[config.mk]
export PLATFORM = ihp-sg13g2
export DESIGN_NAME = fetch_unit
export DESIGN_NICKNAME = d
export VERILOG_FILES = /design/src/rtl/fetch_pkg.sv /design/src/rtl/fetch_fifo.sv /design/src/rtl/fetch_unit.sv
export SDC_FILE = /design/constraint.sdc
export NUM_CORES = 1
export LEC_CHECK = 0
export BUFFER_PORTS_ARGS = -buffer_cell sg13g2_buf_2
export CAP_MARGIN = 20
export CORE_UTILIZATION = 50
export CTS_BUF_LIST = sg13g2_buf_4 sg13g2_buf_8 sg13g2_buf_16
export DETAILED_ROUTE_END_ITERATION = 10
export HOLD_SLACK_MARGIN = 0.1
export PLACE_DENSITY_LB_ADDON = 0.15
export SKIP_LAST_GASP = 1
export SYNTH_ARGS = -nofsm -noshare
export SYNTH_HDL_FRONTEND = slang
export SYNTH_HIERARCHICAL = 1
export SYNTH_SLANG_ARGS = --single-unit
export TNS_END_PERCENT = 30
[constraint.sdc]
create_clock -name clk -period 2 [get_ports clk]
set_clock_uncertainty 0.2 [all_clocks]
set_input_delay 0.3 -clock clk [delete_from_list [all_inputs] [get_ports clk]]
set_output_delay 0.3 -clock clk [all_outputs]
set_load 0.05 [all_outputs]
[src/rtl/fetch_pkg.sv]
`default_nettype none
// ============================================================================
// Module      : fetch_pkg
// Description : Shared types and constants for the instruction fetch unit.
// Revision    : 1.0
// ============================================================================
package fetch_pkg;

    typedef enum logic [0:0] {
        RUN   = 1'b0,
        FLUSH = 1'b1
    } fetch_state_e;

    localparam logic [31:0] c_default_reset_pc = 32'h0000_0000;
    localparam int unsigned c_entry_w          = 64;

    function automatic logic [31:0] align_word(input logic [31:0] addr);
        return {addr[31:2], 2'b00};
    endfunction

endpackage
`default_nettype wire

[src/rtl/fetch_fifo.sv]
`default_nettype none
// ============================================================================
// Module      : fetch_fifo
// Description : Instruction buffer holding {pc, op} entries, with flush.
// Revision    : 1.0
// ============================================================================
module fetch_fifo
    import fetch_pkg::*;
#(
    parameter int unsigned DEPTH = 2
) (
    input  logic                         clk,
    input  logic                         rst_n,
    input  logic                         push,
    input  logic [c_entry_w-1:0]         push_data,
    input  logic                         pop,
    input  logic                         flush,
    output logic [c_entry_w-1:0]         head_data,
    output logic [$clog2(DEPTH+1)-1:0]   count,
    output logic                         empty,
    output logic                         full
);

    localparam int unsigned PTR_W = (DEPTH > 1) ? $clog2(DEPTH) : 1;
    localparam int unsigned CNT_W = $clog2(DEPTH + 1);

    logic [c_entry_w-1:0] mem_q [DEPTH];
    logic [c_entry_w-1:0] mem_d [DEPTH];
    logic [PTR_W-1:0]     rd_ptr_q, rd_ptr_d;
    logic [PTR_W-1:0]     wr_ptr_q, wr_ptr_d;
    logic [CNT_W-1:0]     count_q, count_d;
    logic                 w_do_push;
    logic                 w_do_pop;

    function automatic logic [PTR_W-1:0] next_ptr(input logic [PTR_W-1:0] p);
        return (p == PTR_W'(DEPTH - 1)) ? '0 : p + PTR_W'(1);
    endfunction

    assign empty     = (count_q == '0);
    assign full      = (count_q == CNT_W'(DEPTH));
    assign count     = count_q;
    assign head_data = mem_q[rd_ptr_q];

    // A push into a full buffer is legal only when the head leaves in the same cycle.
    assign w_do_pop  = pop && !empty;
    assign w_do_push = push && (!full || w_do_pop);

    always_comb begin
        mem_d    = mem_q;
        rd_ptr_d = rd_ptr_q;
        wr_ptr_d = wr_ptr_q;
        count_d  = count_q;
        if (flush) begin
            rd_ptr_d = '0;
            wr_ptr_d = '0;
            count_d  = '0;
        end else begin
            if (w_do_push) begin
                mem_d[wr_ptr_q] = push_data;
                wr_ptr_d        = next_ptr(wr_ptr_q);
            end
            if (w_do_pop) begin
                rd_ptr_d = next_ptr(rd_ptr_q);
            end
            count_d = count_q + CNT_W'(w_do_push) - CNT_W'(w_do_pop);
        end
    end

    always_ff @(posedge clk) begin
        if (!rst_n) begin
            rd_ptr_q <= '0;
            wr_ptr_q <= '0;
            count_q  <= '0;
        end else begin
            rd_ptr_q <= rd_ptr_d;
            wr_ptr_q <= wr_ptr_d;
            count_q  <= count_d;
        end
    end

    always_ff @(posedge clk) begin
        for (int i = 0; i < int'(DEPTH); i++) begin
            mem_q[i] <= mem_d[i];
        end
    end

endmodule
`default_nettype wire

[src/rtl/fetch_unit.sv]
`default_nettype none
// ============================================================================
// Module      : fetch_unit
// Description : Credit-limited instruction fetch with redirect flush handling.
// Revision    : 1.0
// ============================================================================
module fetch_unit
    import fetch_pkg::*;
#(
    parameter logic [31:0] RESET_PC   = c_default_reset_pc,
    parameter int unsigned FIFO_DEPTH = 2
) (
    input  logic        clk,
    input  logic        rst_n,
    output logic        imem_req_valid,
    input  logic        imem_req_ready,
    output logic [31:0] imem_req_addr,
    input  logic        imem_rsp_valid,
    input  logic [31:0] imem_rsp_data,
    input  logic        redirect_valid,
    input  logic [31:0] redirect_pc,
    output logic        dec_valid,
    input  logic        dec_ready,
    output logic [31:0] dec_op,
    output logic [31:0] dec_pc
);

    localparam int unsigned CNT_W = $clog2(FIFO_DEPTH + 1);
    localparam int unsigned SUM_W = CNT_W + 1;

    fetch_state_e         state_q, state_d;
    logic [31:0]          pc_q, pc_d;
    logic [CNT_W-1:0]     outstanding_q, outstanding_d;

    logic [CNT_W-1:0]     w_fifo_count;
    logic                 w_fifo_empty;
    logic                 w_fifo_full;
    logic [c_entry_w-1:0] w_fifo_head;
    logic                 w_credit_ok;
    logic                 w_req_fire;
    logic                 w_rsp_seen;
    logic                 w_push;
    logic                 w_pop;
    logic [31:0]          w_rsp_pc;

    assign w_credit_ok = ({1'b0, outstanding_q} + {1'b0, w_fifo_count}) < SUM_W'(FIFO_DEPTH);

    assign imem_req_valid = rst_n && (state_q == RUN) && !redirect_valid && w_credit_ok;
    assign imem_req_addr  = pc_q;
    assign w_req_fire     = imem_req_valid && imem_req_ready;

    // Responses are in order, so the oldest in-flight address sits one word per outstanding request behind the PC.
    assign w_rsp_seen = imem_rsp_valid && (outstanding_q != '0);
    assign w_rsp_pc   = pc_q - (32'(outstanding_q) << 2);
    assign w_push     = w_rsp_seen && (state_q == RUN) && !redirect_valid;

    assign dec_valid = !w_fifo_empty && !redirect_valid;
    assign w_pop     = dec_valid && dec_ready;
    assign dec_op    = w_fifo_head[31:0];
    assign dec_pc    = w_fifo_head[63:32];

    always_comb begin
        pc_d          = pc_q;
        state_d       = state_q;
        outstanding_d = outstanding_q;
        if (w_rsp_seen) begin
            outstanding_d = outstanding_d - CNT_W'(1);
        end
        if (w_req_fire) begin
            outstanding_d = outstanding_d + CNT_W'(1);
            pc_d          = pc_q + 32'd4;
        end
        if (redirect_valid) begin
            pc_d = align_word(redirect_pc);
        end
        if (redirect_valid || (state_q == FLUSH)) begin
            state_d = (outstanding_d != '0) ? FLUSH : RUN;
        end
    end

    always_ff @(posedge clk) begin
        if (!rst_n) begin
            state_q       <= RUN;
            pc_q          <= RESET_PC;
            outstanding_q <= '0;
        end else begin
            state_q       <= state_d;
            pc_q          <= pc_d;
            outstanding_q <= outstanding_d;
        end
    end

    fetch_fifo #(
        .DEPTH (FIFO_DEPTH)
    ) u_fetch_fifo (
        .clk       (clk),
        .rst_n     (rst_n),
        .push      (w_push),
        .push_data ({w_rsp_pc, imem_rsp_data}),
        .pop       (w_pop),
        .flush     (redirect_valid),
        .head_data (w_fifo_head),
        .count     (w_fifo_count),
        .empty     (w_fifo_empty),
        .full      (w_fifo_full)
    );

endmodule
`default_nettype wire

==> summary.md, run 1 <==
| Metric | Value |
|---|---|
| Status | `finished, violations left` |
| Violated checks | `fanout limit` |
| Global-route wire length before repair | `47700 µm` |
| Net Sw Power | `1820 µW` |
| Slew headroom | `85.8%` |
| RSZ-0062 raised after global routing | `yes` |
| Metal3 usage | `14.2%` |
| PwrDens | `454 nW/µm²` |
| Max-fanout violation count | `1` |
| Port Buf Inserts | `approximately 160` |
| Final worst-path cycle share | `97.5%` |
| Setup Viol. Count Final | `0` |
| Logic pwr share | `11.7%` |
| Metal2 WL | `17000 µm` |
| Pins over their slew limit | `0` |
| Setup TNS Final | `0 ns` |
| Initial Util | `between 50% and 60%` |
| Total wire length | `30900 µm` |
| Hold WC Path Type | `reg -> reg` |
| Busiest layer in global routing | `Metal2` |
| Die W | `212 µm` |
| Syn. warnings | `4` |
| Crit path max fanout | `7` |
| Achievable Freq | `around 500 MHz` |
| Static Leak | `0.781 µW` |
| Reg2Reg Setup Slack | `0.05 ns` |
| GPL Wtd Cong | `0.542` |
| Fillers | `approximately 1400` |
| Initial DRC count | `265` |
| Root buf cell | `buf_8` |
| Worst-margin pin slew | `roughly 0.36 ns` |
| Drt pass-1 iters | `4` |
| Cell area after layout | `20700 µm²` |
| Synthesis-to-layout area growth | `31.8%` |
| Num Clock Sinks | `around 170` |
| Worst-path clk slew | `0.03 ns` |
| Core area | `30700 µm²` |
| CP Data Required Time | `just over 2 ns` |
| CTS buffer count | `49` |
| Critical Path AT | `1.99 ns` |
| Die H | `212 µm` |
| GRT Residual Overflow | `0` |
| Synth Instances | `712` |
| H-tree levels | `5` |
| CP Launch Type | `flip-flop` |
| Max_cap viols | `0` |
| Antenna diodes | `0` |
| Final net count | `approximately 1300` |
| Metal4 WL | `between 500 and 600 µm` |
| Metal3 WL | `13400 µm` |
| Avg WL per Cell | `25.9 µm` |
| Crit path time final | `1.95 ns` |
| Antenna Nets Post-Route | `0` |
| Vias | `~6500` |
| Post-place instance area | `18000 µm²` |
| Syn_area_per_cell | `22.1 µm²` |
| Via density | `5.40` |
| Initial antenna violation count | `0` |
| Synthesized area | `about 16000 µm²` |
| Largest net degree at the start of global routing | `17` |
| Metal2 Resource Use GR | `23.3%` |
| Die area | `45100 µm²` |
| Hold Fails Final Rpt | `0` |
| CP endpoint kind | `flip-flop` |
| Setup Crit Path Kind | `reg -> reg` |
| Drt drc | `0` |
| Vias in the first global route | `6879` |
| Share of power burned in registers | `51.5%` |
| Grt Metal4 use | `0.108%` |
| Fraction of power spent switching nets | `19.4%` |
| Io pins | `168` |
| GRT Resource Usage Total | `9.17%` |
| Detailed Place HPWL | `23000 µm` |
| Tap Cells | `0` |
| Clock Path Buffers | `3` |
| CTS tree | `done` |
| Skew-Pair Late Insertion Delay | `0.37 ns` |
| Fraction of layout cells with a size suffix above 1 | `21.1%` |
| Int Power | `7580 µW` |
| # rows | `46` |
| VDD IR-drop max | `8.85 mV` |
| Worst hold margin | `roughly 0.11 ns` |
| Clock Power Share | `36.8%` |
sequential cells by signal (all words and copies together) (netlist names):
name                   count
u_fetch_fifo/count         2
outstanding_q              2
u_fetch_fifo/wr_ptr_q      1
u_fetch_fifo/rd_ptr_q      1
u_fetch_fifo/mem_q       128
imem_req_addr             30
state_q                    1
layout make-up:
cell class	instances	area [µm²]	area share (%)
Tie cell	171	1240	5.99
Clock inverter	5	27.2	0.131
Inverter	8	43.5	0.210
Timing Repair Buffer	313	3290	15.9
Sequential cell	165	8080	39.0
Multi-Input combinational cell	486	6530	31.5
Clock buffer	49	1500	7.26
placed cells by master (no fill, tap or decap), types with 8 or more instances in the layout:
cell	instances
buf_2	182
nor3_1	17
nand3_1	29
a21oi_1	26
nor2_1	32
buf_16	16
dfrbpq_1	165
buf_8	34
inv_1	13
xor2_1	22
nor2b_1	11
nand2b_1	13
and2_1	8
tiehi	165
dlygate4sd3_1	71
buf_1	55
mux2_1	190
o21ai_1	33
nand2_1	21
xnor2_1	16
final timing paths:
kind | start | endpoint | cells after the start
max reg2reg | outstanding_q[0] | imem_req_addr[2] | 9
min | u_fetch_fifo/mem_q[23] | u_fetch_fifo/mem_q[23] | 1
max | outstanding_q[0] | imem_req_addr[2] | 9
min reg2reg | u_fetch_fifo/mem_q[23] | u_fetch_fifo/mem_q[23] | 1
power by group through the flow:
stage / logic, µW / registers, µW / clock network, µW
after floorplan: 663 / 4920 / 0
after global placement: 1010 / 4880 / 0
after detailed placement: 1010 / 4880 / 0
after CTS: 1100 / 4850 / 3500
after global routing: 1180 / 4860 / 3660
final: 1100 / 4850 / 3460
critical path: stages (launching register included):
cell and delay, ns:
dfrbpq_1 0.17, buf_1 0.11, a21oi_1 0.16, nand4_1 0.33, buf_2 0.17, buf_4 0.10
nor2_1 0.06, a221oi_1 0.04, dlygate4sd3_1 0.42, nor2_1 0.05
repair_timing:
| action | in CTS | in global routing |
|---|---|---|
| resized for setup | 0 | 2 |
| endpoints found under the setup margin | 0 | 14 |
| endpoints found under the hold margin | 98 | 0 |
| setup buffers | 0 | 1 |
| hold buffers | 71 | 0 |
metrics by stage:
stage,total power (µW),setup slack [ns],std cells,util [%]
finish,9410,0.0504,1197,67.5
global placement,5880,0.198,1071,58.6
detailed placement,5890,0.145,1071,58.6
CTS,9450,0.0350,1196,67.4
floorplan,5580,0.104,880,-
global route,9700,-0.0388,1197,67.5
per-layer routing:
metal,vias to the layer above,part of all wire [%]
Metal1,3470,-
Metal2,2878,55
Metal3,112,43
Metal4,4,1.8
Metal5,-,0.029
(Power assumes the default switching activity.)
==> inputs of run 2 (changes only) <==
- ABC_AREA: default -> 1
- SETUP_SLACK_MARGIN: default -> 0.1
==> run 2 against run 1 <==
Effect of this change:
- critical path depth grew 21
- the run ends with fanout limit, setup timing unresolved
- cell count increased by 36%
- via count rose by 27%
- final area is 14% higher
- wire length up 12%
- critical endpoint is now u_fetch_fifo/mem_q[102]
- count of clock-buffer cells in the layout unchanged
- register-to-register slack worse by 0.70 ns
- combinational power increased by 35%
- largest power group unchanged
- total power up 4.8%
==> summary.md, run 2 <==
| Metric | Value |
|---|---|
| Setup Viol. Count Final | `between 40 and 50` |
| Die H | `between 200 and 250 µm` |
| Logic pwr share | `between 10% and 20%` |
| Most flops, register | `u_fetch_fifo/mem_q` |
| Worst-path clk slew | `0.03 ns` |
| Max-fanout violation count | `1` |
| Crit path time final | `2.65 ns` |
| Synth Instances | `936` |
| Via density | `5.05` |
| Inst Count DP | `1368` |
| Total power | `9860 µW` |
| Vias in the first global route | `8671` |
| Antenna Nets Post-Route | `0` |
| Die area | `46700 µm²` |
| Tap Cells | `0` |
| # rows | `47` |
| Vias | `8183` |
| Share of power burned in registers | `49.8%` |
| Ys flop type | `dfrbpq_1` |
| GRT Residual Overflow | `0` |
| PwrDens | `between 400 and 500 nW/µm²` |
| Count of different cell masters after synthesis | `34` |
| Drt pass-1 iters | `4` |
| CP most frequent cell | `buf_1` |
| Yosys top cell area share | `49.3%` |
| CP endpoint kind | `flip-flop` |
| Max_cap viols | `0` |
| Fin cells | `between 1500 and 2000` |
| Commonest non-fill, non-tap cell in the layout | `buf_2` |
| CTS tree | `done` |
| Slew headroom | `90.7%` |
| Final worst-path cycle share | `133%` |
| Core area | `32100 µm²` |
| Skew-Pair Late Insertion Delay | `about 0.37 ns` |
| Hold WC Path Type | `reg -> reg` |
| Status | `finished, violations left` |
| Post-place instance area | `19200 µm²` |
| Total wire length | `34700 µm` |
| Avg WL per Cell | `21.4 µm` |
| Global-route wire length before repair | `55400 µm` |
| GPL Wtd Cong | `0.555` |
| Drt drc | `0` |
| VDD IR-drop max | `7.60 mV` |
| Violated checks | `fanout limit, setup timing` |
| Crit path max fanout | `2` |
| Setup TNS Final | `-16.40 ns` |
| Initial DRC count | `342` |
| CP Buf/Inv Count | `23` |
| Final net count | `1689` |
| Largest stage delay, worst path | `between 0.15 and 0.2 ns` |
| Syn. warnings | `4` |
| Worst-margin pin slew | `0.232 ns` |
| CTS buffer count | `49` |
| H-tree levels | `5` |
| Fraction of power spent switching nets | `roughly 21%` |
| Critical Path AT | `~2.7 ns` |
| Largest net degree at the start of global routing | `17` |
| Fraction of layout cells with a size suffix above 1 | `around 27%` |
| Area leader, netlist | `dfrbpq_1` |
| Largest register FFs | `128` |
| Finished Core Util | `73.4%` |
| Setup Crit Path Kind | `reg -> reg` |
| Syn_area_per_cell | `17.5 µm²` |
| Pins over their slew limit | `0` |
| Cell area after layout | `23600 µm²` |
| Num Clock Sinks | `~170` |
| Synthesized area | `about 16000 µm²` |
| Port Buf Inserts | `163` |
| Clock Power Share | `35.2%` |
| Most common cell in the netlist | `dfrbpq_1` |
| Static Leak | `0.725 µW` |
| Sequential area share after synthesis | `49.3%` |
| Die W | `216 µm` |
| Int Power | `7820 µW` |
| Delay-heaviest family, CP | `buffers and inverters` |
| Commonest cells post-synth | `dfrbpq_1, o21ai_1, nand2_2` |
| Setup ws final | `-0.651 ns` |
| Commonest non-fill, non-tap cells in the layout | `buf_2, tiehi, buf_1, dfrbpq_1, o21ai_1` |
| Achievable Freq | `377 MHz` |
| Clock Path Buffers | `3` |
| CP Data Required Time | `2.03 ns` |
| Root buf cell | `buf_8` |
| Initial Util | `51.2%` |
| Antenna diodes | `0` |
| CP Launch Type | `flip-flop` |
| Io pins | `168` |
| Initial antenna violation count | `0` |
| GRT Resource Usage Total | `between 9 and 10%` |
| Hold Fails Final Rpt | `0` |
| Yosys reg bits | `165` |
| Slowest cell on the critical path | `dfrbpq_2` |
| Detailed Place HPWL | `24700 µm` |
| Synthesis-to-layout area growth | `43.5%` |
| Net Sw Power | `between 2000 and 2500 µW` |
| RSZ-0062 raised after global routing | `yes` |
| Leading post-synthesis cells by cell area | `dfrbpq_1, o21ai_1, nand2_2, mux2_1, buf_16` |
-- run 2: cells by family (layout without fill, tap and decap cells) --
group	Yosys count	in the layout	share of synthesized area [%]
simple gates	308	308	17.6
compound gates	211	211	12.0
flops	165	165	49.3
buf+inv	164	684	12.0
mux	64	64	7.08
xor+xnor	21	21	1.86
other cells	3	169	0.133
-- run 2: final cells by class --
type | instances | area, µm²
fill | 1421 | 8510
tie | 169 | 1230
clock buffer | 49 | 1500
inverter | 113 | 662
sequential | 165 | 8090
clock inverter | 5 | 27.2
timing repair buffer | 517 | 5580
multi-input combinational | 604 | 6460
-- run 2: final timing paths --
kind                                        startpoint                      end  slack (ns)  cells after the start
worst max-delay path                  imem_req_addr[3]  u_fetch_fifo/mem_q[102]       -0.65                     30
worst min-delay path            u_fetch_fifo/mem_q[65]   u_fetch_fifo/mem_q[65]         0.1                      2
worst max register to register        imem_req_addr[3]  u_fetch_fifo/mem_q[102]       -0.65                     30
worst min register to register  u_fetch_fifo/mem_q[65]   u_fetch_fifo/mem_q[65]         0.1                      2
-- run 2: power by group through the flow --
stage	logic (µW)	registers, µW	clock network, µW
after detailed placement	1190	4960	0
after floorplan	786	4990	0
after global routing	1600	4920	3660
after global placement	1180	4950	0
after CTS	1470	4900	3510
final	1490	4910	3470
-- run 2: routing by layer --
metal   track usage, %  vias up  routed length [µm]
Metal4          0.0467        0                 437
Metal1               -     4423                   -
Metal5               0        -                   0
Metal2            24.3     3679               19000
Metal3            15.7       81               15300
-- run 2: stage by stage --
| step | setup WS (ns) | hold slack [ns] |
|---|---|---|
| finish | -0.651 | 0.0951 |
| global route | -0.931 | 0.100 |
| CTS | -0.453 | 0.100 |
| detailed placement | -0.467 | 0.0803 |
| global placement | -0.340 | 0.0746 |
| floorplan | -0.626 | 0.0663 |
-- run 2: tightest hold or removal path: cells and delay by family, from the launching register on --
kind / cells / cell delay [ns]
AOI/OAI and AO/OA: 1 / 0.04
DFF: 1 / 0.19
and+or+nand+nor: 1 / 0.04
-- run 2: timing repair --
action / in CTS / in global routing
pin swaps: 10 / 27
gates cloned: 0 / 0
setup endpoints to repair: 82 / 154
hold endpoints to repair: 141 / 0
setup buffers: 44 / 12
resized for setup: 10 / 20
hold buffers: 144 / 0
==> inputs of run 3 (changes only) <==
- ABC_AREA: 1 -> default
==> run 3 against run 2 <==
Effect of this change:
- the flow finishes with violations (fanout limit)
- global-route usage shrank 0.64 points
- first-iteration DRC count shrank 22%
- worst hold slack gained 0.020 ns
- fmax grew 48%
- die area shrank 3.5%
- critical path depth shrank 22
- total power shrank 4.7%
- core utilization shrank 5.9 points
- count of clock-buffer cells in the layout is the same
- wire length shrank 11%
==> summary.md, run 3 (synthesized netlist as in run 1, its figures left out) <==
| Metric | Value |
|---|---|
| GRT Residual Overflow | `0` |
| Post-place instance area | `18000 µm²` |
| CP Data Required Time | `2.04 ns` |
| Avg WL per Cell | `25.8 µm` |
| CTS buffer count | `49` |
| Finished Core Util | `67.5%` |
| Slowest cell on the critical path | `dfrbpq_2` |
| Status | `finished, violations left` |
| Num Clock Sinks | `about 170` |
| Pins over their slew limit | `0` |
| Tap Cells | `0` |
| Violated checks | `fanout limit` |
| Die W | `212 µm` |
| Slew headroom | `about nine tenths` |
| Final worst-path cycle share | `89.7%` |
| Crit path max fanout | `7` |
| Drt drc | `0` |
| Worst-margin pin slew | `0.287 ns` |
| Initial Util | `approximately half` |
| Hold WC Path Type | `reg -> reg` |
| Delay-heaviest family, CP | `simple AND/OR/NAND/NOR gates` |
| CTS tree | `done` |
| Root buf cell | `buf_8` |
| CP Launch Type | `flip-flop` |
| Core area | `30700 µm²` |
| Hold Fails Final Rpt | `0` |
| Total wire length | `30900 µm` |
| # rows | `46` |
| Max-fanout violation count | `1` |
| Via density | `5.36` |
| Final net count | `1266` |
| Worst-path clk slew | `0.03 ns` |
| Initial DRC count | `268` |
| RSZ-0062 raised after global routing | `yes` |
| Static Leak | `between 0.7 and 0.8 µW` |
| Largest stage delay, worst path | `0.21 ns` |
| Synthesis-to-layout area growth | `32.0%` |
| Vias | `between 6000 and 7000` |
| Fraction of layout cells with a size suffix above 1 | `between 20% and 30%` |
| Antenna diodes | `0` |
| Vias in the first global route | `6854` |
| Skew-Pair Late Insertion Delay | `0.37 ns` |
| Critical Path AT | `1.84 ns` |
| Cell area after layout | `20700 µm²` |
| Achievable Freq | `558 MHz` |
| Commonest non-fill, non-tap cells in the layout | `mux2_1, buf_2, tiehi, dfrbpq_1, dlygate4sd3_1` |
| Die H | `212 µm` |
| Critical path, cell by cell | `nor2b_2 -> o21ai_1 -> nor3_2 -> buf_2 -> nand2_1 -> nor3_1 -> xor2_1 -> mux2_1` |
| Die area | `roughly 45000 µm²` |
| Io pins | `168` |
| Largest net degree at the start of global routing | `17` |
| Drt pass-1 iters | `4` |
| VDD IR-drop max | `8.86 mV` |
| CP endpoint kind | `flip-flop` |
| H-tree levels | `5` |
| Max_cap viols | `0` |
| CP Buf/Inv Count | `1` |
| Commonest non-fill, non-tap cell in the layout | `mux2_1` |
| Global-route wire length before repair | `47600 µm` |
| Antenna Nets Post-Route | `0` |
| Largest register FFs | `128` |
| GRT Resource Usage Total | `9.15%` |
| Most flops, register | `u_fetch_fifo/mem_q` |
| Setup Crit Path Kind | `reg -> reg` |
| Setup TNS Final | `0 ns` |
| Detailed Place HPWL | `23000 µm` |
| Crit path time final | `1.79 ns` |
| Initial antenna violation count | `0` |
| Setup Viol. Count Final | `0` |
| Inst Count DP | `1071` |
| PwrDens | `between 400 and 500 nW/µm²` |
| GPL Wtd Cong | `0.542` |
| Port Buf Inserts | `~160` |
| Clock Path Buffers | `3` |
| Fin cells | `1199` |
-- run 3: final cells by class --
cell class              instances  area [µm²]
fillers                      1424        9970
flip-flops and latches        165        8090
multi-input cells             486        6550
repair buffers                315        3290
clock buffers                  49        1500
tie cells                     171        1240
inverters                       8        43.5
clock inverters                 5        27.2
-- run 3: path summary, 6_finish.rpt --
path / cells after the start / slack [ns] / to / startpoint
worst min-delay path: 1 / 0.11 / u_fetch_fifo/mem_q[23] / u_fetch_fifo/mem_q[23]
worst max register to register: 8 / 0.21 / u_fetch_fifo/mem_q[45] / outstanding_q[1]
worst max-delay path: 8 / 0.21 / u_fetch_fifo/mem_q[45] / outstanding_q[1]
worst min register to register: 1 / 0.11 / u_fetch_fifo/mem_q[23] / u_fetch_fifo/mem_q[23]
-- run 3: through the flow --
step	hold WS, ns	total power, µW	worst slack (ns)
after floorplan	0.0986	5580	0.104
after global placement	0.108	5880	0.198
after detailed placement	0.109	5890	0.145
after CTS	0.118	9450	0.117
after global routing	0.122	9700	0.0853
final	0.115	9400	0.207
-- run 3: report_power, final --
part,switching [µW],total (µW),internal [µW]
Sequential,90.5,4850,4760
Clock,1080,3460,2380
Combinational,651,1100,447
Total,1820,9400,7580
-- run 3: what timing repair did --
item	CTS	global route
setup buffers	0	5
gates resized for setup	1	7
hold endpoints to repair	98	0
gates cloned	0	0
pin swaps	0	6
endpoints found under the setup margin	2	50
hold buffers	69	0
-- run 3: per-layer routing --
metal,wire length [µm],GRT usage (%),up-vias
Metal1,-,-,3471
Metal2,16800,23.3,2852
Metal3,13400,14.2,103
Metal4,696,0.0196,0
Metal5,0,0,-
